This design was run with a modified .lib file in place of the original IHP SG13G2 PDK's. Gate delays, capacitances and power were changed (see the excerpt below), so these are not the results of the original IHP SG13G2. The PDK's .lef, .gds and wire RC files are unchanged.

File: config.mk
export PLATFORM = ihp-sg13g2
export DESIGN_NAME = pipe_stage_reg
export DESIGN_NICKNAME = d
export VERILOG_FILES = /design/src/rtl/pipe_pkg.sv /design/src/rtl/pipe_slot.sv /design/src/rtl/pipe_stage_reg.sv
export SDC_FILE = /design/constraint.sdc
export NUM_CORES = 1
export LEC_CHECK = 0
export ABC_AREA = 1
export BUFFER_PORTS_ARGS = -buffer_cell sg13g2_buf_2
export CORE_ASPECT_RATIO = 1.2
export CORE_MARGIN = 20
export CORE_UTILIZATION = 55
export DETAILED_ROUTE_END_ITERATION = 8
export GPL_TIMING_DRIVEN = 0
export LIB_FILES = /design/modified/sg13g2_stdcell_typ_1p20V_25C.lib
export PLACE_DENSITY = 0.91
export SLEW_MARGIN = 25
export SYNTH_ARGS = -nofsm -noshare
export SYNTH_HDL_FRONTEND = slang
export SYNTH_SLANG_ARGS = --single-unit
File: constraint.sdc
create_clock -name clk -period 10.7 [get_ports clk]
set_clock_uncertainty 0.1 [all_clocks]
set_input_delay 2.14 -clock clk [delete_from_list [all_inputs] [get_ports clk]]
set_output_delay 2.14 -clock clk [all_outputs]
set_load 0.03 [all_outputs]
File: src/rtl/pipe_pkg.sv
// Shared types and widths for the elastic pipeline-stage registers of the 5-stage ARM core.
// Callers pass $bits(<stage>_ctrl_t) as CTRL_W and cast the flat ctrl vectors in and out.
package pipe_pkg;

    localparam int IF_ID_DATA_W  = 64;
    localparam int ID_EX_DATA_W  = 160;
    localparam int EX_MEM_DATA_W = 192;
    localparam int MEM_WB_DATA_W = 96;

    typedef struct packed {
        logic       predicted_taken;
        logic       thumb;
    } if_id_ctrl_t;

    typedef struct packed {
        logic       reg_write;
        logic       mem_write;
        logic       mem_read;
        logic       mem_to_reg;
        logic       set_flags;
        logic [3:0] alu_op;
        logic [3:0] target_reg;
    } id_ex_ctrl_t;

    typedef struct packed {
        logic       reg_write;
        logic       mem_write;
        logic       mem_read;
        logic       mem_to_reg;
        logic       byte_access;
        logic       link;
        logic [3:0] target_reg;
    } ex_mem_ctrl_t;

    typedef struct packed {
        logic       reg_write;
        logic       mem_to_reg;
        logic [3:0] target_reg;
    } mem_wb_ctrl_t;

    // Occupancy of the two-entry topology, encoded as {main_v, skid_v}.
    typedef enum logic [1:0] {
        SKID_EMPTY = 2'b00,
        SKID_FULL1 = 2'b10,
        SKID_FULL2 = 2'b11
    } skid_state_e;

endpackage

File: src/rtl/pipe_slot.sv
// One storage slot of a pipeline stage: valid bit plus separately stored ctrl and data.
// Clearing wipes ctrl only; data keeps its stale contents since it is a don't-care when invalid.
module pipe_slot
    import pipe_pkg::*;
#(
    parameter int CTRL_W = 10,
    parameter int DATA_W = 192
) (
    input  logic              clk,
    input  logic              reset,
    input  logic              valid_nxt,
    input  logic              load,
    input  logic              clear,
    input  logic [CTRL_W-1:0] ctrl_in,
    input  logic [DATA_W-1:0] data_in,
    output logic              valid,
    output logic [CTRL_W-1:0] ctrl,
    output logic [DATA_W-1:0] data
);

    logic              valid_d, valid_q;
    logic [CTRL_W-1:0] ctrl_d, ctrl_q;
    logic [DATA_W-1:0] data_d, data_q;

    // Next slot contents: clear has priority over load so a kill can never leave live ctrl bits.
    always_comb begin
        valid_d = valid_nxt;
        ctrl_d  = ctrl_q;
        data_d  = data_q;
        if (clear) begin
            ctrl_d = '0;
        end else if (load) begin
            ctrl_d = ctrl_in;
            data_d = data_in;
        end
    end

    // Slot registers with asynchronous reset to an empty, zeroed entry.
    always_ff @(posedge clk or posedge reset) begin
        if (reset) begin
            valid_q <= 1'b0;
            ctrl_q  <= '0;
            data_q  <= '0;
        end else begin
            valid_q <= valid_d;
            ctrl_q  <= ctrl_d;
            data_q  <= data_d;
        end
    end

    assign valid = valid_q;
    assign ctrl  = ctrl_q;
    assign data  = data_q;

endmodule

File: src/rtl/pipe_stage_reg.sv
// Elastic pipeline-stage register with valid/ready handshake, optional skid entry,
// synchronous flush that inserts a bubble, and a saturating stall-cycle counter.
module pipe_stage_reg
    import pipe_pkg::*;
#(
    parameter int DATA_W      = 192,
    parameter int CTRL_W      = 10,
    parameter int SKID        = 1,
    parameter int STALL_CNT_W = 16
) (
    input  logic                   clk,
    input  logic                   reset,
    input  logic                   flush,
    input  logic                   in_valid,
    output logic                   in_ready,
    input  logic [CTRL_W-1:0]      in_ctrl,
    input  logic [DATA_W-1:0]      in_data,
    output logic                   out_valid,
    input  logic                   out_ready,
    output logic [CTRL_W-1:0]      out_ctrl,
    output logic [DATA_W-1:0]      out_data,
    output logic [STALL_CNT_W-1:0] stall_cnt
);

    logic              main_v;
    logic [CTRL_W-1:0] main_ctrl;
    logic [DATA_W-1:0] main_data;
    logic              in_xfer;

    logic [STALL_CNT_W-1:0] stall_cnt_d, stall_cnt_q;

    assign in_xfer   = in_valid & in_ready;
    assign out_valid = main_v;
    assign out_ctrl  = main_v ? main_ctrl : '0;
    assign out_data  = main_data;
    assign stall_cnt = stall_cnt_q;

    generate
        if (SKID != 0) begin : g_skid
            logic              skid_v;
            logic [CTRL_W-1:0] skid_ctrl;
            logic [DATA_W-1:0] skid_data;
            logic              out_xfer;
            logic              main_v_nxt, main_load, main_from_skid;
            logic              skid_v_nxt, skid_load;
            logic [CTRL_W-1:0] main_ctrl_src;
            logic [DATA_W-1:0] main_data_src;
            skid_state_e       state;

            assign out_xfer = main_v & out_ready;
            assign state    = skid_state_e'({main_v, skid_v});
            // in_ready comes straight from a flop so out_ready never reaches upstream combinationally.
            assign in_ready = ~skid_v;

            // Occupancy transitions; flush overrides everything and drops any incoming entry.
            always_comb begin
                main_v_nxt     = main_v;
                skid_v_nxt     = skid_v;
                main_load      = 1'b0;
                main_from_skid = 1'b0;
                skid_load      = 1'b0;
                case (state)
                    SKID_EMPTY: begin
                        if (in_xfer) begin
                            main_v_nxt = 1'b1;
                            main_load  = 1'b1;
                        end
                    end
                    SKID_FULL1: begin
                        if (out_xfer && in_xfer) begin
                            main_load = 1'b1;
                        end else if (out_xfer) begin
                            main_v_nxt = 1'b0;
                        end else if (in_xfer) begin
                            skid_v_nxt = 1'b1;
                            skid_load  = 1'b1;
                        end
                    end
                    SKID_FULL2: begin
                        if (out_xfer) begin
                            main_load      = 1'b1;
                            main_from_skid = 1'b1;
                            skid_v_nxt     = 1'b0;
                        end
                    end
                    default: begin
                        main_v_nxt = 1'b0;
                        skid_v_nxt = 1'b0;
                    end
                endcase
                if (flush) begin
                    main_v_nxt = 1'b0;
                    skid_v_nxt = 1'b0;
                    main_load  = 1'b0;
                    skid_load  = 1'b0;
                end
            end

            assign main_ctrl_src = main_from_skid ? skid_ctrl : in_ctrl;
            assign main_data_src = main_from_skid ? skid_data : in_data;

            pipe_slot #(.CTRL_W(CTRL_W), .DATA_W(DATA_W)) u_main (
                .clk       (clk),
                .reset     (reset),
                .valid_nxt (main_v_nxt),
                .load      (main_load),
                .clear     (flush),
                .ctrl_in   (main_ctrl_src),
                .data_in   (main_data_src),
                .valid     (main_v),
                .ctrl      (main_ctrl),
                .data      (main_data)
            );

            pipe_slot #(.CTRL_W(CTRL_W), .DATA_W(DATA_W)) u_skid (
                .clk       (clk),
                .reset     (reset),
                .valid_nxt (skid_v_nxt),
                .load      (skid_load),
                .clear     (flush),
                .ctrl_in   (in_ctrl),
                .data_in   (in_data),
                .valid     (skid_v),
                .ctrl      (skid_ctrl),
                .data      (skid_data)
            );
        end else begin : g_single
            logic main_v_nxt, main_load;

            // A single entry can accept whenever it is empty or is being drained this cycle.
            assign in_ready   = ~main_v | out_ready;
            assign main_load  = in_xfer & ~flush;
            assign main_v_nxt = ~flush & (in_xfer | (main_v & ~out_ready));

            pipe_slot #(.CTRL_W(CTRL_W), .DATA_W(DATA_W)) u_main (
                .clk       (clk),
                .reset     (reset),
                .valid_nxt (main_v_nxt),
                .load      (main_load),
                .clear     (flush),
                .ctrl_in   (in_ctrl),
                .data_in   (in_data),
                .valid     (main_v),
                .ctrl      (main_ctrl),
                .data      (main_data)
            );
        end
    endgenerate

    // Count cycles where downstream refuses a valid entry, sticking at all-ones.
    always_comb begin
        stall_cnt_d = stall_cnt_q;
        if (main_v && !out_ready && (stall_cnt_q != '1)) begin
            stall_cnt_d = stall_cnt_q + 1'b1;
        end
    end

    // Stall counter register; only reset clears it, flush leaves it alone.
    always_ff @(posedge clk or posedge reset) begin
        if (reset) begin
            stall_cnt_q <= '0;
        end else begin
            stall_cnt_q <= stall_cnt_d;
        end
    end

endmodule
File: ihp-sg13g2_excerpts/config.mk
# From ihp-sg13g2/config.mk (excerpt)
# A value set with ?= is a default, which the design's own settings replace.
export DONT_USE_CELLS += \
sg13g2_lgcp_1 \
sg13g2_sighold \
sg13g2_slgcp_1 \
sg13g2_dfrbp_2
export IO_PLACER_V ?= Metal2
export IO_PLACER_H ?= Metal3
export MIN_ROUTING_LAYER    ?= Metal2
export MAX_ROUTING_LAYER    ?= Metal5
File: ihp-sg13g2_excerpts/tech.lef
# From ihp-sg13g2/lef/sg13g2_tech.lef (excerpt)
LAYER Metal2
  TYPE ROUTING ;
  DIRECTION VERTICAL ;
  PITCH 0.48 ;
  WIDTH 0.20 ;
END Metal2
LAYER Metal3
  TYPE ROUTING ;
  DIRECTION HORIZONTAL ;
  PITCH 0.42 ;
  WIDTH 0.20 ;
END Metal3
LAYER Metal4
  TYPE ROUTING ;
  DIRECTION VERTICAL ;
  PITCH 0.48 ;
  WIDTH 0.20 ;
END Metal4
LAYER Metal5
  TYPE ROUTING ;
  DIRECTION HORIZONTAL ;
  PITCH 0.42 ;
  WIDTH 0.20 ;
END Metal5
# From ihp-sg13g2/lef/sg13g2_stdcell.lef (excerpt)
SITE CoreSite
  CLASS CORE ;
  SIZE 0.48 BY 3.78 ;
END CoreSite
File: ihp-sg13g2_excerpts/setRC.tcl
# From ihp-sg13g2/setRC.tcl (excerpt)
# Resistance in kohm and capacitance in pF, per um of wire. Final timing uses extracted values instead.
set_layer_rc -layer Metal2 -resistance 2.53519E-03 -capacitance 1.69121E-04
set_layer_rc -layer Metal3 -resistance 1.54329E-03 -capacitance 1.82832E-04
set_layer_rc -layer Metal4 -resistance 6.31424E-04 -capacitance 1.66454E-04
set_layer_rc -layer Metal5 -resistance 6.84051E-04 -capacitance 8.57431E-05
set_wire_rc -signal -resistance 2.07259E-03 -capacitance 1.73072E-04
set_wire_rc -clock -resistance 2.48603E-03 -capacitance 1.44812E-04
File: ihp-sg13g2_excerpts/modified/cells.lib
/* modified .lib (not the original values) */
/* An excerpt, not the whole library; the values are the modified ones that the flow read. It holds,
   for a selection of cell families, the type with the most total area after synthesis (run 1). Some
   cells of the worst setup path after layout (run 1) are included. Some of that path's arcs have
   their delay table, with only the index points near the path's slews and loads. Of an arc's
   conditions, only those that set its delay on the path are kept. Further tables are examples, with
   their first few index points only. Everything else is left out. */
/* /design/modified/sg13g2_stdcell_typ_1p20V_25C.lib (modified) */
library (sg13g2_stdcell_typ_1p20V_25C) {
  delay_model : table_lookup;
  capacitive_load_unit (1,pf);
  leakage_power_unit : "1pW";
  time_unit : "1ns";
  voltage_unit : "1V";
  input_threshold_pct_fall : 50;
  input_threshold_pct_rise : 50;
  nom_voltage : 1.2;
  output_threshold_pct_fall : 50;
  output_threshold_pct_rise : 50;
  slew_lower_threshold_pct_fall : 20;
  slew_lower_threshold_pct_rise : 20;
  slew_upper_threshold_pct_fall : 80;
  slew_upper_threshold_pct_rise : 80;
  power_lut_template (POWER_7x7ds1) {
    variable_1 : input_transition_time;
    variable_2 : total_output_net_capacitance;
  }
  lu_table_template (TIMING_DELAY_7x7ds1) {
    variable_1 : input_net_transition;
    variable_2 : total_output_net_capacitance;
  }
  power_lut_template (passive_POWER_7x1ds1) {
    variable_1 : input_transition_time;
  }
  cell (sg13g2_a21oi_1) {
    area : 9.072;
    cell_leakage_power : 122.49;
    pin (Y) {
      direction : "output";
      function : "!((A1*A2)+B1)";
      timing () {
        related_pin : "A1";
        timing_sense : negative_unate;
        timing_type : combinational;
        cell_rise (TIMING_DELAY_7x7ds1) {
          index_1 ("0.0186, 0.0966");
          index_2 ("0.001, 0.0234, 0.039");
          values ( \
            "0.050663, 0.192999, 0.290235", \
            "0.0784596, 0.228055, 0.325749" \
          );
        }
      }
    }
    pin (A1) {
      direction : "input";
      capacitance : 0.00295364;
    }
    pin (A2) {
      direction : "input";
      capacitance : 0.0029885;
    }
    pin (B1) {
      direction : "input";
      capacitance : 0.00282072;
    }
  }
  cell (sg13g2_and2_1) {
    area : 9.072;
    cell_leakage_power : 187.15;
    pin (X) {
      direction : "output";
      function : "(A*B)";
      timing () {
        related_pin : "A";
        timing_sense : positive_unate;
        timing_type : combinational;
        cell_rise (TIMING_DELAY_7x7ds1) {
          index_1 ("0.0186, 0.0966, 0.174");
          index_2 ("0.001, 0.0234");
          values ( \
            "0.052375, 0.106715", \
            "0.0778049, 0.132914", \
            "0.0944927, 0.150254" \
          );
        }
      }
    }
    pin (A) {
      direction : "input";
      capacitance : 0.00259341;
    }
    pin (B) {
      direction : "input";
      capacitance : 0.00258684;
    }
  }
  cell (sg13g2_buf_1) {
    area : 7.2576;
    cell_leakage_power : 113.627;
    pin (X) {
      direction : "output";
      function : "A";
      timing () {
        related_pin : "A";
        timing_sense : positive_unate;
        timing_type : combinational;
        cell_rise (TIMING_DELAY_7x7ds1) {
          index_1 ("0.0186, 0.0966, 0.174, 0.3294");
          index_2 ("0.0234, 0.039, 0.0648, 0.108");
          values ( \
            "0.0807205, 0.111224, 0.161573, 0.245678", \
            "0.10446, 0.135012, 0.185283, 0.269517", \
            "0.119545, 0.15004, 0.200395, 0.284516", \
            "0.141893, 0.17233, 0.222458, 0.30648" \
          );
        }
      }
    }
    pin (A) {
      direction : "input";
      capacitance : 0.00224076;
    }
  }
  cell (sg13g2_dfrbpq_1) {
    area : 48.9888;
    cell_leakage_power : 714.722;
    pin (Q) {
      direction : "output";
      function : "IQ";
      timing () {
        related_pin : "CLK";
        timing_sense : non_unate;
        timing_type : rising_edge;
        cell_rise (TIMING_DELAY_7x7ds1) {
          index_1 ("0.0186, 0.0966, 0.174");
          index_2 ("0.001, 0.0234");
          values ( \
            "0.137555, 0.194969", \
            "0.170617, 0.228538", \
            "0.193206, 0.25102" \
          );
        }
      }
    }
    pin (CLK) {
      direction : "input";
      capacitance : 0.00315744;
      internal_power () {
        rise_power (passive_POWER_7x1ds1) {
          index_1 ("0.0186, 0.0966, 0.174");
          values ( \
            "0.0148027, 0.0142851, 0.0143204" \
          );
        }
      }
    }
    pin (D) {
      direction : "input";
      capacitance : 0.00161837;
    }
    pin (RESET_B) {
      direction : "input";
      capacitance : 0.00579879;
    }
    ff (IQ,IQN) {
      clear : "RESET_B'";
      clocked_on : "CLK";
      next_state : "D";
    }
  }
  cell (sg13g2_inv_1) {
    area : 5.4432;
    cell_leakage_power : 108.366;
    pin (Y) {
      direction : "output";
      function : "!(A)";
    }
    pin (A) {
      direction : "input";
      capacitance : 0.00232263;
    }
  }
  cell (sg13g2_inv_2) {
    area : 7.2576;
    pin (Y) {
      direction : "output";
      function : "!(A)";
      timing () {
        related_pin : "A";
        timing_sense : negative_unate;
        timing_type : combinational;
        cell_fall (TIMING_DELAY_7x7ds1) {
          index_1 ("0.0186, 0.0966, 0.174");
          index_2 ("0.001, 0.0468");
          values ( \
            "0.0133232, 0.0551835", \
            "0.0263479, 0.0902817", \
            "0.0330809, 0.116416" \
          );
        }
      }
    }
    pin (A) {
      direction : "input";
      capacitance : 0.00459665;
    }
  }
  cell (sg13g2_nand2_1) {
    area : 7.2576;
    cell_leakage_power : 76.3709;
    pin (Y) {
      direction : "output";
      function : "!(A*B)";
      timing () {
        related_pin : "A";
        timing_sense : negative_unate;
        timing_type : combinational;
        cell_fall (TIMING_DELAY_7x7ds1) {
          index_1 ("0.0186, 0.0966, 0.174, 0.3294");
          index_2 ("0.001, 0.0234");
          values ( \
            "0.0367821, 0.151453", \
            "0.0645761, 0.202031", \
            "0.0802427, 0.245462", \
            "0.101667, 0.313729" \
          );
        }
      }
      internal_power () {
        related_pin : "B";
        rise_power (POWER_7x7ds1) {
          index_1 ("0.0186, 0.0966, 0.174");
          index_2 ("0.001, 0.0234, 0.039");
          values ( \
            "0.00278132, 0.00299168, 0.00295649", \
            "0.0025638, 0.00279759, 0.002805", \
            "0.00272968, 0.00270966, 0.00276257" \
          );
        }
      }
    }
    pin (A) {
      direction : "input";
      capacitance : 0.00337654;
    }
    pin (B) {
      direction : "input";
      capacitance : 0.0034844;
    }
  }
  cell (sg13g2_nor2_1) {
    area : 7.2576;
    cell_leakage_power : 108.63;
    pin (Y) {
      direction : "output";
      function : "!(A+B)";
      timing () {
        related_pin : "A";
        timing_sense : negative_unate;
        timing_type : combinational;
        cell_rise (TIMING_DELAY_7x7ds1) {
          index_1 ("0.0186, 0.0966");
          index_2 ("0.001, 0.0234, 0.039");
          values ( \
            "0.0482401, 0.198855, 0.3021", \
            "0.0754522, 0.234646, 0.338239" \
          );
        }
      }
    }
    pin (A) {
      direction : "input";
      capacitance : 0.00374004;
    }
    pin (B) {
      direction : "input";
      capacitance : 0.00359044;
    }
  }
  cell (sg13g2_o21ai_1) {
    area : 9.072;
    cell_leakage_power : 108.91;
    pin (Y) {
      direction : "output";
      function : "!((A1+A2)*B1)";
      timing () {
        related_pin : "B1";
        timing_sense : negative_unate;
        timing_type : combinational;
        when : "(!A1 * A2)";
        cell_rise (TIMING_DELAY_7x7ds1) {
          index_1 ("0.0186, 0.0966");
          index_2 ("0.001, 0.0234");
          values ( \
            "0.0214933, 0.0851677", \
            "0.0409934, 0.12075" \
          );
        }
      }
      internal_power () {
        related_pin : "B1";
        rise_power (POWER_7x7ds1) {
          index_1 ("0.0186, 0.0966");
          index_2 ("0.001, 0.0234");
          values ( \
            "0.00144996, 0.00188966", \
            "0.00131865, 0.00168758" \
          );
        }
      }
    }
    pin (A1) {
      direction : "input";
      capacitance : 0.00313554;
    }
    pin (A2) {
      direction : "input";
      capacitance : 0.00310676;
    }
    pin (B1) {
      direction : "input";
      capacitance : 0.00298496;
    }
  }
  cell (sg13g2_or4_1) {
    area : 14.5152;
    cell_leakage_power : 120.386;
    pin (X) {
      direction : "output";
      function : "(A+B+C+D)";
      timing () {
        related_pin : "A";
        timing_sense : positive_unate;
        timing_type : combinational;
        cell_rise (TIMING_DELAY_7x7ds1) {
          index_1 ("0.0186, 0.0966");
          index_2 ("0.001, 0.0234, 0.039");
          values ( \
            "0.049987, 0.101521, 0.134218", \
            "0.0818662, 0.133287, 0.165995" \
          );
        }
      }
    }
    pin (A) {
      direction : "input";
      capacitance : 0.00302778;
    }
    pin (B) {
      direction : "input";
      capacitance : 0.00292167;
    }
    pin (C) {
      direction : "input";
      capacitance : 0.00288334;
    }
    pin (D) {
      direction : "input";
      capacitance : 0.00278728;
    }
  }
  cell (sg13g2_xnor2_1) {
    area : 14.5152;
    cell_leakage_power : 204.505;
    pin (Y) {
      direction : "output";
      function : "!(A^B)";
      timing () {
        related_pin : "A";
        timing_sense : non_unate;
        timing_type : combinational;
        cell_rise (TIMING_DELAY_7x7ds1) {
          index_1 ("0.0186, 0.0966, 0.174");
          index_2 ("0.001, 0.0234, 0.039");
          values ( \
            "0.0342695, 0.117441, 0.174099", \
            "0.0516208, 0.137707, 0.194594", \
            "0.0623997, 0.155211, 0.212589" \
          );
        }
      }
    }
    pin (A) {
      direction : "input";
      capacitance : 0.00652128;
    }
    pin (B) {
      direction : "input";
      capacitance : 0.00590244;
    }
  }
}
Results with the modified .lib:
# [After elaboration in Yosys (flattened, before gate mapping)]
# Index checks and enable logic that the tools add are counted.
[classes] n_bitwise=4 mux=26 n_reduce_logical=11 n_addsub=1 eq_ne=11
[ops] op="$mux 192" count=1
[ops] op="$mux 10" count=6
[ops] op="$ne 3x3->1 const B" count=6
[ops] op="$add 16x1->16 const B" count=1
[ops] op="$mux 1" count=16
[ops] op="$ne 16x16->1 const B" count=1
[ops] op="$pmux 1 s3" count=3
[ops] op="$reduce_and 5->1" count=1
[ops] op="$eq 2x2->1 const B" count=2
[ops] op="$ne 2x2->1 const B" count=2
[ops] op="$reduce_and 2->1" count=2
[ops] op="$reduce_and 4->1" count=1
[ops] op="$reduce_bool 2->1" count=2
[ops] op="$logic_and 1x1->1" count=3
[ops] op="$and 1x1->1" count=2
[ops] op="$logic_not 2->1" count=1
[ops] op="$not 1->1" count=2
[ops] op="$logic_not 1->1" count=1
[totals] out_inout_bits=220 in_bits=207 elab_cells=60 regBits=422

# [Logic depth before layout (Yosys ltp)]
# Gate-level depths: netlist (run 1).
[logic_depth] depth_word=9 depth_mapped=11 ltp_nobuf=8

# [Modules after synthesis]
# Synthesis (run 1) repeated with hierarchy kept, for this count alone.
[unflattened] cells_unflattened=2116 hier_area_um2=37779.4
[modules_own_cells] mod="pipe_slot" cells_per_inst=890 n_inst=2 area_per_inst_um2=16130.0 seq_area_each_um2=9944.7
[modules_own_cells] mod="pipe_stage_reg" cells_per_inst=336 n_inst=1 area_per_inst_um2=5519.4 seq_area_each_um2=783.8

# [Least setup slack after synthesis (run 1)]
# Ideal clock, no wire load.
[synth_timing] kind="input to register" startpoint="in out_ready" endpoint="reg g_skid.u_skid.data_q[100], in the netlist g_skid.u_skid.data[100]" t_required_ns=10.495 setup_ns=0.105 path_slack_ns=7.750 cell_stages=9 path_buffers=3 t_arrival_ns=2.745 path_cell_list="nor2_1 -> inv_2 -> nor2_1 -> inv_1 -> buf_2 -> buf_4 -> buf_2 -> nand2_1 -> o21ai_1"
[synth_between] elab_chain_len=6 elab_cells_between_ends=7 cone_classes="4 x mux; 1 x bitwise; 2 x reduce/logical"
[synth_lines] item="start, declared" line="pipe_stage_reg.sv:19" rtl="input logic out_ready,"
[synth_lines] item="$and 1x1->1 (*)" line="pipe_stage_reg.sv:50" rtl="assign out_xfer = main_v & out_ready;"
[synth_lines] item="$mux 1 or $logic_and 1x1->1 (tied branches)" line="pipe_stage_reg.sv:72, pipe_stage_reg.sv:70"
[synth_lines] item="$mux 1 (*)" line="pipe_stage_reg.sv:70" rtl="if (out_xfer && in_xfer) begin"
[synth_lines] item="$mux 1 (*)" line="pipe_stage_reg.sv:62" rtl="case (state)"
[synth_lines] item="$mux 1 (*)" line="pipe_stage_reg.sv:91" rtl="if (flush) begin"
[synth_lines] item="$reduce_and 2->1 (no line) (*)"
[synth_lines] item="end signal, assigned" line="pipe_slot.sv:47" rtl="data_q <= data_d;"
[synth_lines] item="end, declared" line="pipe_slot.sv:23" rtl="logic [DATA_W-1:0] data_d, data_q;"
# Every way passes the cells marked *; elsewhere a longest branch is shown, timed or not.
# A chain may end at the register's enable or synchronous reset.

# [Worst setup path after layout (run 1)]
[layout_timing] startpoint="in out_ready" endpoint="reg g_skid.u_main.data_q[155], in the netlist g_skid.u_main.data[155]"
[layout_between] elab_chain_len=6 elab_cells_between_ends=9 cone_classes="6 x mux; 1 x bitwise; 2 x reduce/logical"
[layout_lines] item="$and 1x1->1 (*)" line="pipe_stage_reg.sv:50"
[layout_lines] item="$logic_and 1x1->1" line="pipe_stage_reg.sv:70"
[layout_lines] item="$mux 1" line="pipe_stage_reg.sv:70"
[layout_lines] item="$pmux 1 s3" line="pipe_stage_reg.sv:62"
[layout_lines] item="$mux 1" line="pipe_stage_reg.sv:91"
[layout_lines] item="$reduce_and 2->1 (no line)"
[layout_lines] item="end signal, assigned" line="pipe_slot.sv:47"
[layout_lines] item="end, declared" line="pipe_slot.sv:23"
# Marks and branches as above.

# [The excerpt's cells in the synthesized netlist (run 1)]
[synth_cell_usage] cell="dfrbpq_1" count=422 area_um2=20673.3
[synth_cell_usage] cell="o21ai_1" count=622 area_um2=5642.8
[synth_cell_usage] cell="nand2_1" count=610 area_um2=4427.1
[synth_cell_usage] cell="inv_1" count=233 area_um2=1268.3
[synth_cell_usage] cell="buf_1" count=84 area_um2=609.6
[synth_cell_usage] cell="xnor2_1" count=12 area_um2=174.2
[synth_cell_usage] cell="nor2_1" count=20 area_um2=145.2
[synth_cell_usage] cell="or4_1" count=6 area_um2=87.1
[synth_cell_usage] cell="a21oi_1" count=5 area_um2=45.4
[synth_cell_usage] cell="and2_1" count=3 area_um2=27.2
[synth_cell_usage] cell="inv_2" count=3 area_um2=21.8
[synth_cell_usage] cell="types not in the excerpt (8)" count=73 area_um2=709.4
[synth_cell_usage] cell="total" count=2093 area_um2=33831.3

# [Worst setup path after layout (run 1), arc by arc]
# With extracted wires. A load is pins plus wire; the timer also models wire resistance, so a delay can differ from the table's value at that load.
[layout_launch] kind="input to register" port_arrival_ns=2.1400
[layout_path_arcs] cell="buf_2" arc="A -> X" edges="fall -> fall" wire_delay_in_ns=0.0002 in_slew_ns=0.0004 load_pF=0.0144 arc_delay_ns=0.0493
[layout_path_arcs] cell="nor2_1" arc="A -> Y" edges="fall -> rise" wire_delay_in_ns=0.0002 in_slew_ns=0.0235 load_pF=0.0124 arc_delay_ns=0.1268
[layout_path_arcs] cell="inv_2" arc="A -> Y" edges="rise -> fall" wire_delay_in_ns=0.0000 in_slew_ns=0.1425 load_pF=0.0380 arc_delay_ns=0.0909
[layout_path_arcs] cell="o21ai_1" arc="B1 -> Y" edges="fall -> rise" wire_delay_in_ns=0.0002 in_slew_ns=0.0735 load_pF=0.0032 arc_delay_ns=0.0428
[layout_path_arcs] cell="buf_2" arc="A -> X" edges="rise -> rise" wire_delay_in_ns=0.0000 in_slew_ns=0.0587 load_pF=0.0645 arc_delay_ns=0.1187
[layout_path_arcs] cell="buf_2" arc="A -> X" edges="rise -> rise" wire_delay_in_ns=0.0014 in_slew_ns=0.0964 load_pF=0.0259 arc_delay_ns=0.0920
[layout_path_arcs] cell="buf_1" arc="A -> X" edges="rise -> rise" wire_delay_in_ns=0.0006 in_slew_ns=0.0446 load_pF=0.0698 arc_delay_ns=0.1768
[layout_path_arcs] cell="buf_1" arc="A -> X" edges="rise -> rise" wire_delay_in_ns=0.0055 in_slew_ns=0.2011 load_pF=0.0347 arc_delay_ns=0.1452
[layout_path_arcs] cell="buf_1" arc="A -> X" edges="rise -> rise" wire_delay_in_ns=0.0005 in_slew_ns=0.1034 load_pF=0.0595 arc_delay_ns=0.1750
[layout_path_arcs] cell="nand2_1" arc="A -> Y" edges="rise -> fall" wire_delay_in_ns=0.0027 in_slew_ns=0.1728 load_pF=0.0067 arc_delay_ns=0.1217
[layout_path_arcs] cell="o21ai_1" arc="B1 -> Y" edges="fall -> rise" wire_delay_in_ns=0.0001 in_slew_ns=0.0895 load_pF=0.0028 arc_delay_ns=0.0454
[layout_capture] t_arrival_ns=3.3361 t_required_ns=10.7129 path_slack_ns=7.3768

Results with the modified .lib:
==> metrics.txt, run 1 <==
status=finished, final reports clean; Worst VDD drop=2.49 mV; RSZ-0062 raised after global routing=false; synth warn=1; num ports=427; crit path cell chain=buf_2 > nor2_1 > inv_2 > o21ai_1 > buf_2 > buf_2 > buf_1 > buf_1 > buf_1 > nand2_1 > o21ai_1; Slew Limit Fails=0; Mapped Nets=2300; Core Area=60700 µm²; most frequent cells in the layout=o21ai_1, nand2_1, buf_2; Setup Total Neg Slack=0 ps; Metal3 wire length=39800 µm; largest net degree at the start of global routing=11; max frequency=301 MHz; die height=312 µm; required time of the critical path=10710 ps; commonest non-fill, non-tap cell in the layout=o21ai_1; clock edge transition at the registers on the reported setup and hold paths=20 ps; Design Area, Final=42000 µm²; WL Metal4=7620 µm; vias per cell=approximately 6.5; Die Wd=266 µm; Inserted Clock Buffers=62; Routed Antenna Nets=0; Netlist cell types=19; Max-cap violations=0; Worst Hold Class=reg -> reg; Worst Tran Pin Value=230 ps; critical path startpoint category=input port; Critical Path AT=3340 ps; critical path type=in -> reg; share of cells above drive strength 1=0.198; slowest cell on the critical path=buf_1; Post-Syn Instances=2093; post-CTS setup buffers=0; Post-DP HPWL=a little over 70000 µm; pins over their fanout limit=0; htree depth=3; Max Buffers Root-to-Sink=3; initial cell density of the core=0.558; initial antenna violation count=0; post-cts resize count=0; Register-to-Register Path Depth=12; via count=roughly 18000; diode count=0; PwrDens=142 nW/µm²; Root Driver=buf_8; row count=71; initial DRC count=1245; CTS tree=built; nets=roughly 3000; wl on Metal2=43900 µm; pre-CTS setup slack=7160 ps; Final Hold Viols=0; vias in the first global route=17400; GRT Residual Overflow=0; first-pass GRT wire length=135000 µm; Post-Syn Area=about 34000 µm²; CP endpoint kind=flop; Final period util=0.311; Seq cells post-synth=between 400 and 500; Tapcells=0; Placed Area=39200 µm²; fin worst setup slack=7380 ps; synthesized area per cell=16.2 µm²; Fill cells=roughly 2600; post-synthesis sequential area ratio=0.611; die area=83000 µm²; final critical-path required period=3320 ps; GRT Overall Usage=0.141; leakage=1530 nW; hold buffer count at CTS=0; Hold Crit Depth=1; WL per Instance=32.8 µm; max incr delay on CP=~180 ps; 1st-pass router iterations=5; Clock Sinks=422; Rel. slew slack=0.908; I/O Buffers=426; area grow syn2layout=24.1%; DRC Markers=0; CP max FO=8; Clk Latency, worst-skew pair=230 ps; GPL Wtd Cong=between 0.6 and 0.7; WL final=~92000 µm; Final setup viols=0
[per-layer routing]
metal   up-vias  global-route usage  part of all wire
Metal1     8471                   -                 -
Metal2     8557               0.352              0.48
Metal3     1080               0.212              0.43
Metal4       21              0.0144             0.083
Metal5        -            0.000739            0.0023
[state kept, by name (all words and copies together) (netlist names)]
| signal | count |
|---|---|
| g_skid.u_main.data | 192 |
| g_skid.u_skid.data | 192 |
| stall_cnt | 16 |
| g_skid.u_main.ctrl | 10 |
| g_skid.u_skid.ctrl | 10 |
| g_skid.u_main.valid | 1 |
| g_skid.u_skid.valid | 1 |
[power breakdown]
part           switching, W  total [W]  internal (W)
combinational      0.000399   0.000668      0.000269
sequential         0.000137    0.00360       0.00347
clock              0.000473    0.00168       0.00120
[final cells by class]
class / count / area, µm² / share of cell area
repair buffers: 633 / 5370 / 0.128
plain buffers: 138 / 1140 / 0.0271
flip-flops and latches: 422 / 20700 / 0.493
multi-input cells: 1297 / 10700 / 0.256
clock buffers: 66 / 2780 / 0.0661
inverters: 236 / 1290 / 0.0307
[synthesized netlist by cell type (all sizes together)]
cell / number / share of area
a21o: 1 / 0.00038
o21ai: 622 / 0.17
nand2b: 6 / 0.0016
a21oi: 5 / 0.0013
nand2: 613 / 0.13
or2: 2 / 0.00054
dfrbpq: 422 / 0.61
and2: 3 / 0.00080
nor2: 20 / 0.0043
nor3: 2 / 0.00054
inv: 236 / 0.038
or4: 6 / 0.0026
xnor2: 12 / 0.0051
nand3: 5 / 0.0013
buf: 138 / 0.034
[critical path, delay by kind of cell]
kind | cells | cell delay, ps
AOI/OAI and AO/OA | 2 | 90
buffers and inverters | 7 | 860
and+or+nand+nor | 2 | 250
[worst paths after layout]
path                                            startpoint                                  end  slack (ps)
max in group asynchronous                            reset   g_skid.u_main.data[93]$_DFFE_PP0P_        7500
setup reg to reg           g_skid.u_main.valid$_DFFE_PP0P_  g_skid.u_main.data[155]$_DFFE_PP0P_        9030
setup / recovery                                 out_ready  g_skid.u_main.data[155]$_DFFE_PP0P_        7380
hold reg to reg                  stall_cnt[13]$_DFFE_PP0P_            stall_cnt[13]$_DFFE_PP0P_         140
hold / removal                   stall_cnt[13]$_DFFE_PP0P_            stall_cnt[13]$_DFFE_PP0P_         140
min in group asynchronous                            reset   g_skid.u_skid.data[36]$_DFFE_PP0P_        2310
[cell families (layout without fill, tap and decap cells)]
group | count (synthesis) | after routing | synth area share
XOR/XNOR | 12 | 12 | 0.00515
flip-flops | 422 | 422 | 0.611
AND/OR/NAND/NOR | 657 | 657 | 0.144
AO/OA/AOI/OAI | 628 | 628 | 0.169
buffers and inverters | 374 | 1073 | 0.0718
[stage by stage]
| stage | total power, W | instances | util | hold WS [ps] |
|---|---|---|---|---|
| after floorplan | 0.00401 | 2093 | - | 134 |
| after global placement | 0.00429 | 2519 | 0.621 | 128 |
| after detailed placement | 0.00426 | 2725 | 0.646 | 134 |
| after CTS | 0.00594 | 2791 | 0.692 | 140 |
| after global routing | 0.00607 | 2792 | 0.692 | 152 |
| final | 0.00595 | 2792 | 0.692 | 136 |
Power figures use the tool's default switching activity.
==> inputs of run 2 (changes only) <==
--- a/config.mk
+++ b/config.mk
@@ -5,15 +5,15 @@
 export SDC_FILE = /design/constraint.sdc
 export NUM_CORES = 1
 export LEC_CHECK = 0
-export ABC_AREA = 1
+export ABC_AREA = 0
 export BUFFER_PORTS_ARGS = -buffer_cell sg13g2_buf_2
 export CORE_ASPECT_RATIO = 1.2
 export CORE_MARGIN = 20
-export CORE_UTILIZATION = 55
+export CORE_UTILIZATION = 49
 export DETAILED_ROUTE_END_ITERATION = 8
 export GPL_TIMING_DRIVEN = 0
 export LIB_FILES = /design/modified/sg13g2_stdcell_typ_1p20V_25C.lib
-export PLACE_DENSITY = 0.91
+export PLACE_DENSITY = 0.87
 export SLEW_MARGIN = 25
 export SYNTH_ARGS = -nofsm -noshare
 export SYNTH_HDL_FRONTEND = slang
==> constraint.sdc (replaced) <==
create_clock -name clk -period 2.7 [get_ports clk]
set_clock_uncertainty 0.1 [all_clocks]
set_input_delay 0.54 -clock clk [delete_from_list [all_inputs] [get_ports clk]]
set_output_delay 0.54 -clock clk [all_outputs]
set_load 0.03 [all_outputs]
Results with the modified .lib:
==> metrics.txt, run 2 <==
status=finished, final reports clean; CTS tree=built; leakage=around 2000 nW; Slew Limit Fails=0; Mapped Nets=1438; post-synthesis sequential area ratio=0.616; fin worst setup slack=791 ps; Post-Route Utilization=0.612; Clock Sinks=around 420; initial DRC count=between 600 and 700; WL Metal4=1940 µm; PwrDens=569 nW/µm²; required time of the critical path=2680 ps; WL final=74800 µm; die height=327 µm; GRT Residual Overflow=0; CP endpoint kind=flop; initial antenna violation count=0; Synth area leaders=dfrbpq_1, mux2_1, buf_8, buf_1, buf_2; Routed Antenna Nets=0; synth warn=1; pins over their fanout limit=0; post-CTS setup buffers=0; post-cts resize count=0; area share of the leading cell type in the synthesized netlist=0.616; commonest non-fill, non-tap cell in the layout=mux2_1; WL per Instance=40.1 µm; Netlist cell types=27; vias in the first global route=13300; Root Driver=buf_16; nets=2071; area grow syn2layout=23.5%; Rel. slew slack=0.842; Tapcells=0; Seq. cell area=between 20000 and 25000 µm²; Design Area, Final=roughly 41000 µm²; Die Wd=279 µm; first-pass GRT wire length=~110000 µm; DRC Markers=0; I/O Buffers=425; Max-cap violations=0; num ports=427; Final period util=0.707; GRT Overall Usage=0.104; Post-Syn Area=33500 µm²; Fill cells=3036; vias per cell=~6.6; wl on Metal2=41800 µm; GPL Wtd Cong=0.567; pre-CTS setup slack=575 ps; via count=12200; Final Hold Viols=0; post-synth top area cell=dfrbpq_1; diode count=0; die area=91100 µm²; max frequency=approximately 520 MHz; PnR Total Power=0.0236 W; Core Area=67600 µm²; most instantiated cells after synthesis=mux2_1, dfrbpq_1, buf_1; Placed Area=38500 µm²; CP max FO=8; RSZ-0062 raised after global routing=false; critical path startpoint category=input port; initial cell density of the core=0.496; final critical-path required period=1910 ps; Worst VDD drop=approximately 13 mV; hold buffer count at CTS=0; Final setup viols=0; Post-Syn Instances=1231; Placed Cells incl. Taps=1800; Seq cells post-synth=422; row count=75; 1st-pass router iterations=4; largest net degree at the start of global routing=9; Metal3 wire length=a little over 30000 µm; share of cells above drive strength 1=0.289; clock edge transition at the registers on the reported setup and hold paths=20 ps; Max Buffers Root-to-Sink=3; most frequent cell after synthesis=mux2_1; Inserted Clock Buffers=62; footprint of the multi-input gates=11900 µm²; Worst Hold Class=reg -> reg; critical path type=in -> reg; Critical Path AT=1890 ps; Post-DP HPWL=59300 µm; htree depth=3; Worst Tran Pin Value=397 ps; Clk Latency, worst-skew pair=190 ps; synthesized area per cell=between 20 and 30 µm²; non-filler cells, final=1866; most frequent cells in the layout=mux2_1, buf_2, dfrbpq_1; Main synth FF type=dfrbpq_1
run 2: changes by cell type after synthesis, sizes merged, moves of 14 or more:
cell / delta
mux2: +588
nor3: +14
inv: -229
buf: -58
nand2: -598
o21ai: -610
run 2: kinds of logic (layout without fill, tap and decap cells):
family / count (synthesis) / count (layout) / share of synthesized area
flip-flops: 422 / 422 / 0.616
AO/OA/AOI/OAI: 24 / 24 / 0.00660
AND/OR/NAND/NOR: 105 / 105 / 0.0279
buffers and inverters: 87 / 722 / 0.0290
multiplexers: 588 / 588 / 0.318
XOR/XNOR: 5 / 5 / 0.00216
run 2: metrics by stage:
step	hold slack [ps]	setup TNS (ps)
2_1_floorplan	154	0
3_3_place_gp	132	-97420
3_5_place_dp	138	0
4_1_cts	146	0
5_1_grt	167	0
6_report	145	0
run 2: worst paths after layout:
check                                           startpoint                                  end  slack, ps  depth (start not counted)
hold reg to reg                  stall_cnt[13]$_DFFE_PP0P_            stall_cnt[13]$_DFFE_PP0P_        140                          1
max in group asynchronous                            reset   g_skid.u_main.data[58]$_DFFE_PP0P_       1230                          8
min in group asynchronous                            reset      g_skid.u_skid.valid$_DFFE_PP0P_        660                          4
setup / recovery                                 out_ready  g_skid.u_skid.data[113]$_DFFE_PP0P_        790                          9
hold / removal                   stall_cnt[13]$_DFFE_PP0P_            stall_cnt[13]$_DFFE_PP0P_        140                          1
setup reg to reg           g_skid.u_main.valid$_DFFE_PP0P_  g_skid.u_main.data[170]$_DFFE_PP0P_        950                          8
run 2: final cells by class:
cell class / instances / share of cell area
Buffer: 80 / 0.0226
Sequential cell: 422 / 0.499
Clock buffer: 66 / 0.0717
Timing Repair Buffer: 569 / 0.118
Inverter: 7 / 0.00105
Multi-Input combinational cell: 722 / 0.287
run 2: where the power goes:
part	switching [W]	internal, W	total (W)
combinational	0.00124	0.00128	0.00252
clock	0.00191	0.00513	0.00704
sequential	0.000477	0.0135	0.0140
run 2: worst max-delay path, cell delays in order:
cell      delay (ps)
buf_2             50
nand2b_2         200
nor3_1           180
buf_1            150
buf_2            100
buf_1            180
buf_2            120
buf_1            160
mux2_1           200
run 2: metal layers:
layer,vias up,share of wire,global-route usage
Metal5,-,0,0
Metal4,0,0.026,0.00210
Metal3,212,0.42,0.155
Metal2,5987,0.56,0.272
Metal1,6029,-,-
==> inputs of run 3 (changes only) <==
--- a/config.mk
+++ b/config.mk
@@ -5,7 +5,7 @@
 export SDC_FILE = /design/constraint.sdc
 export NUM_CORES = 1
 export LEC_CHECK = 0
-export ABC_AREA = 0
+export ABC_AREA = 1
 export BUFFER_PORTS_ARGS = -buffer_cell sg13g2_buf_2
 export CORE_ASPECT_RATIO = 1.2
 export CORE_MARGIN = 20
@@ -13,7 +13,7 @@
 export DETAILED_ROUTE_END_ITERATION = 8
 export GPL_TIMING_DRIVEN = 0
 export LIB_FILES = /design/modified/sg13g2_stdcell_typ_1p20V_25C.lib
-export PLACE_DENSITY = 0.87
+export PLACE_DENSITY = 0.86
 export SLEW_MARGIN = 25
 export SYNTH_ARGS = -nofsm -noshare
 export SYNTH_HDL_FRONTEND = slang
==> constraint.sdc (replaced) <==
create_clock -name clk -period 1.6 [get_ports clk]
set_clock_uncertainty 0.1 [all_clocks]
set_input_delay 0.32 -clock clk [delete_from_list [all_inputs] [get_ports clk]]
set_output_delay 0.32 -clock clk [all_outputs]
set_load 0.03 [all_outputs]
Results with the modified .lib:
==> metrics.txt, run 3 (synthesis results as in run 1) <==
pre-CTS setup slack=-169 ps; WL per Instance=approximately 33 µm; 1st-pass router iterations=5; commonest non-fill, non-tap cell in the layout=o21ai_1; initial antenna violation count=0; die area=91800 µm²; final critical-path required period=roughly 1500 ps; CP endpoint kind=flop; Reg-to-Reg Start=stall_cnt[0]$_DFFE_PP0P_; first-pass GRT wire length=roughly 130000 µm; critical path startpoint category=flop; WL final=91300 µm; Root Driver=buf_16; Post-DP HPWL=72900 µm; Hold Crit Depth=1; most numerous cell on the critical path=or4_1; Worst Tran Pin Value=196 ps; leakage=1920 nW; Hold EP=stall_cnt[13]$_DFFE_PP0P_; hold buffer count at CTS=0; worst path bufs/invs=5; Tapcells=0; critical path type=reg -> reg; Critical Path AT=1500 ps; max incr delay on CP=210 ps; Max-cap violations=0; initial cell density of the core=0.498; htree depth=3; max frequency=654 MHz; via count=17700; nets=3000; RR Endpoint=stall_cnt[3]$_DFFE_PP0P_; required time of the critical path=1570 ps; worst hold start=stall_cnt[13]$_DFFE_PP0P_; PwrDens=between 900 and 1000 nW/µm²; Max Buffers Root-to-Sink=3; Core Area=roughly 68000 µm²; DRC Markers=0; Clk Latency, worst-skew pair=between 150 and 200 ps; Final Hold Viols=0; Inserted Clock Buffers=62; Final period util=0.956; Slew Limit Fails=0; row count=75; GRT Overall Usage=0.127; Final setup viols=0; Worst VDD drop=15.1 mV; crit path cell chain=nand2_2 > or4_1 > buf_4 > or4_1 > or4_1 > buf_4 > or4_1 > buf_4 > inv_2 > buf_1 > o21ai_1 > o21ai_1; clock edge transition at the registers on the reported setup and hold paths=20 ps; fin worst setup slack=70.7 ps; share of cells above drive strength 1=0.206; Rel. slew slack=0.922; diode count=0; GRT Residual Overflow=0; Clock Sinks=between 400 and 500; R2R setup slack=around 71 ps; area grow syn2layout=24.9%; vias in the first global route=17400; largest net degree at the start of global routing=9; initial DRC count=1152; Worst Hold Class=reg -> reg; die height=about 330 µm; num ports=427; status=finished, final reports clean; CTS tree=built; Routed Antenna Nets=0; I/O Buffers=426; pins over their fanout limit=0; GPL Wtd Cong=0.603; Register-to-Register Path Depth=12; Die Wd=about 280 µm; Top delay family on crit path=simple AND/OR/NAND/NOR gates; slowest cell on the critical path=dfrbpq_1; Setup Total Neg Slack=0 ps; CP max FO=8; vias per cell=6.34; most frequent cells in the layout=o21ai_1, nand2_1, buf_2
-- run 3: cell types whose count changed in the layout (fill, tap and decap cells not counted), sizes merged, moves of 6 or more --
cell / previous run / this run
nand2b: 13 / 6
xnor2: 4 / 12
mux2: 588 / 0
nor2: 27 / 20
a21oi: 11 / 5
inv: 7 / 236
buf: 715 / 840
nand2: 15 / 613
and2: 14 / 3
nor3: 16 / 2
o21ai: 12 / 622
-- run 3: where the power goes --
group | total (W) | switching (W) | internal, W
clock | 0.0119 | 0.00325 | 0.00866
combinational | 0.00446 | 0.00264 | 0.00181
sequential | 0.0241 | 0.000903 | 0.0232
-- run 3: worst max-delay path by stage --
stage	cells past startpoint	endpoint	startpoint
detailed placement	11	g_skid.u_main.data[155]$_DFFE_PP0P_	out_ready
CTS	12	g_skid.u_main.data[127]$_DFFE_PP0P_	g_skid.u_main.valid$_DFFE_PP0P_
global placement	2	g_skid.u_main.data[183]$_DFFE_PP0P_	reset
global route	13	g_skid.u_skid.data[79]$_DFFE_PP0P_	g_skid.u_main.valid$_DFFE_PP0P_
finish	12	stall_cnt[3]$_DFFE_PP0P_	stall_cnt[0]$_DFFE_PP0P_
floorplan	10	stall_cnt[0]$_DFFE_PP0P_	stall_cnt[0]$_DFFE_PP0P_
-- run 3: cell type report --
class	instances	area (µm²)
plain buffers	138	1140
clock buffers	66	2970
fillers	3253	25600
inverters	236	1300
multi-input cells	1297	10700
flip-flops and latches	422	20700
repair buffers	636	5430
-- run 3: worst register-to-register path, stage delays in order, from the launching register on --
cell and delay, ps:
dfrbpq_1 210, nand2_2 110, or4_1 130, buf_4 60, or4_1 160, or4_1 130, buf_4 60, or4_1 120
buf_4 60, inv_2 20, buf_1 120, o21ai_1 80, o21ai_1 50
-- run 3: repair_timing --
item	CTS	global route
pin swaps	0	2
gates resized for setup	7	18
setup endpoints to repair	39	324
setup buffers	0	3
-- run 3: metrics by stage --
| step | instance area (µm²) | util | instances | hold WS [ps] | total power, W |
|---|---|---|---|---|---|
| 2_1_floorplan | 33800 | - | 2093 | 134 | 0.0264 |
| 3_3_place_gp | 37700 | 0.555 | 2519 | 127 | 0.0281 |
| 3_5_place_dp | 39200 | 0.577 | 2726 | 134 | 0.0285 |
| 4_1_cts | 42200 | 0.621 | 2792 | 131 | 0.0404 |
| 5_1_grt | 42300 | 0.622 | 2795 | 140 | 0.0413 |
| 6_report | 42300 | 0.622 | 2795 | 141 | 0.0405 |
-- run 3: routing by layer --
metal	wire, µm	GRT usage
Metal5	326	0.00132
Metal4	5950	0.0112
Metal3	40300	0.197
Metal2	44700	0.308
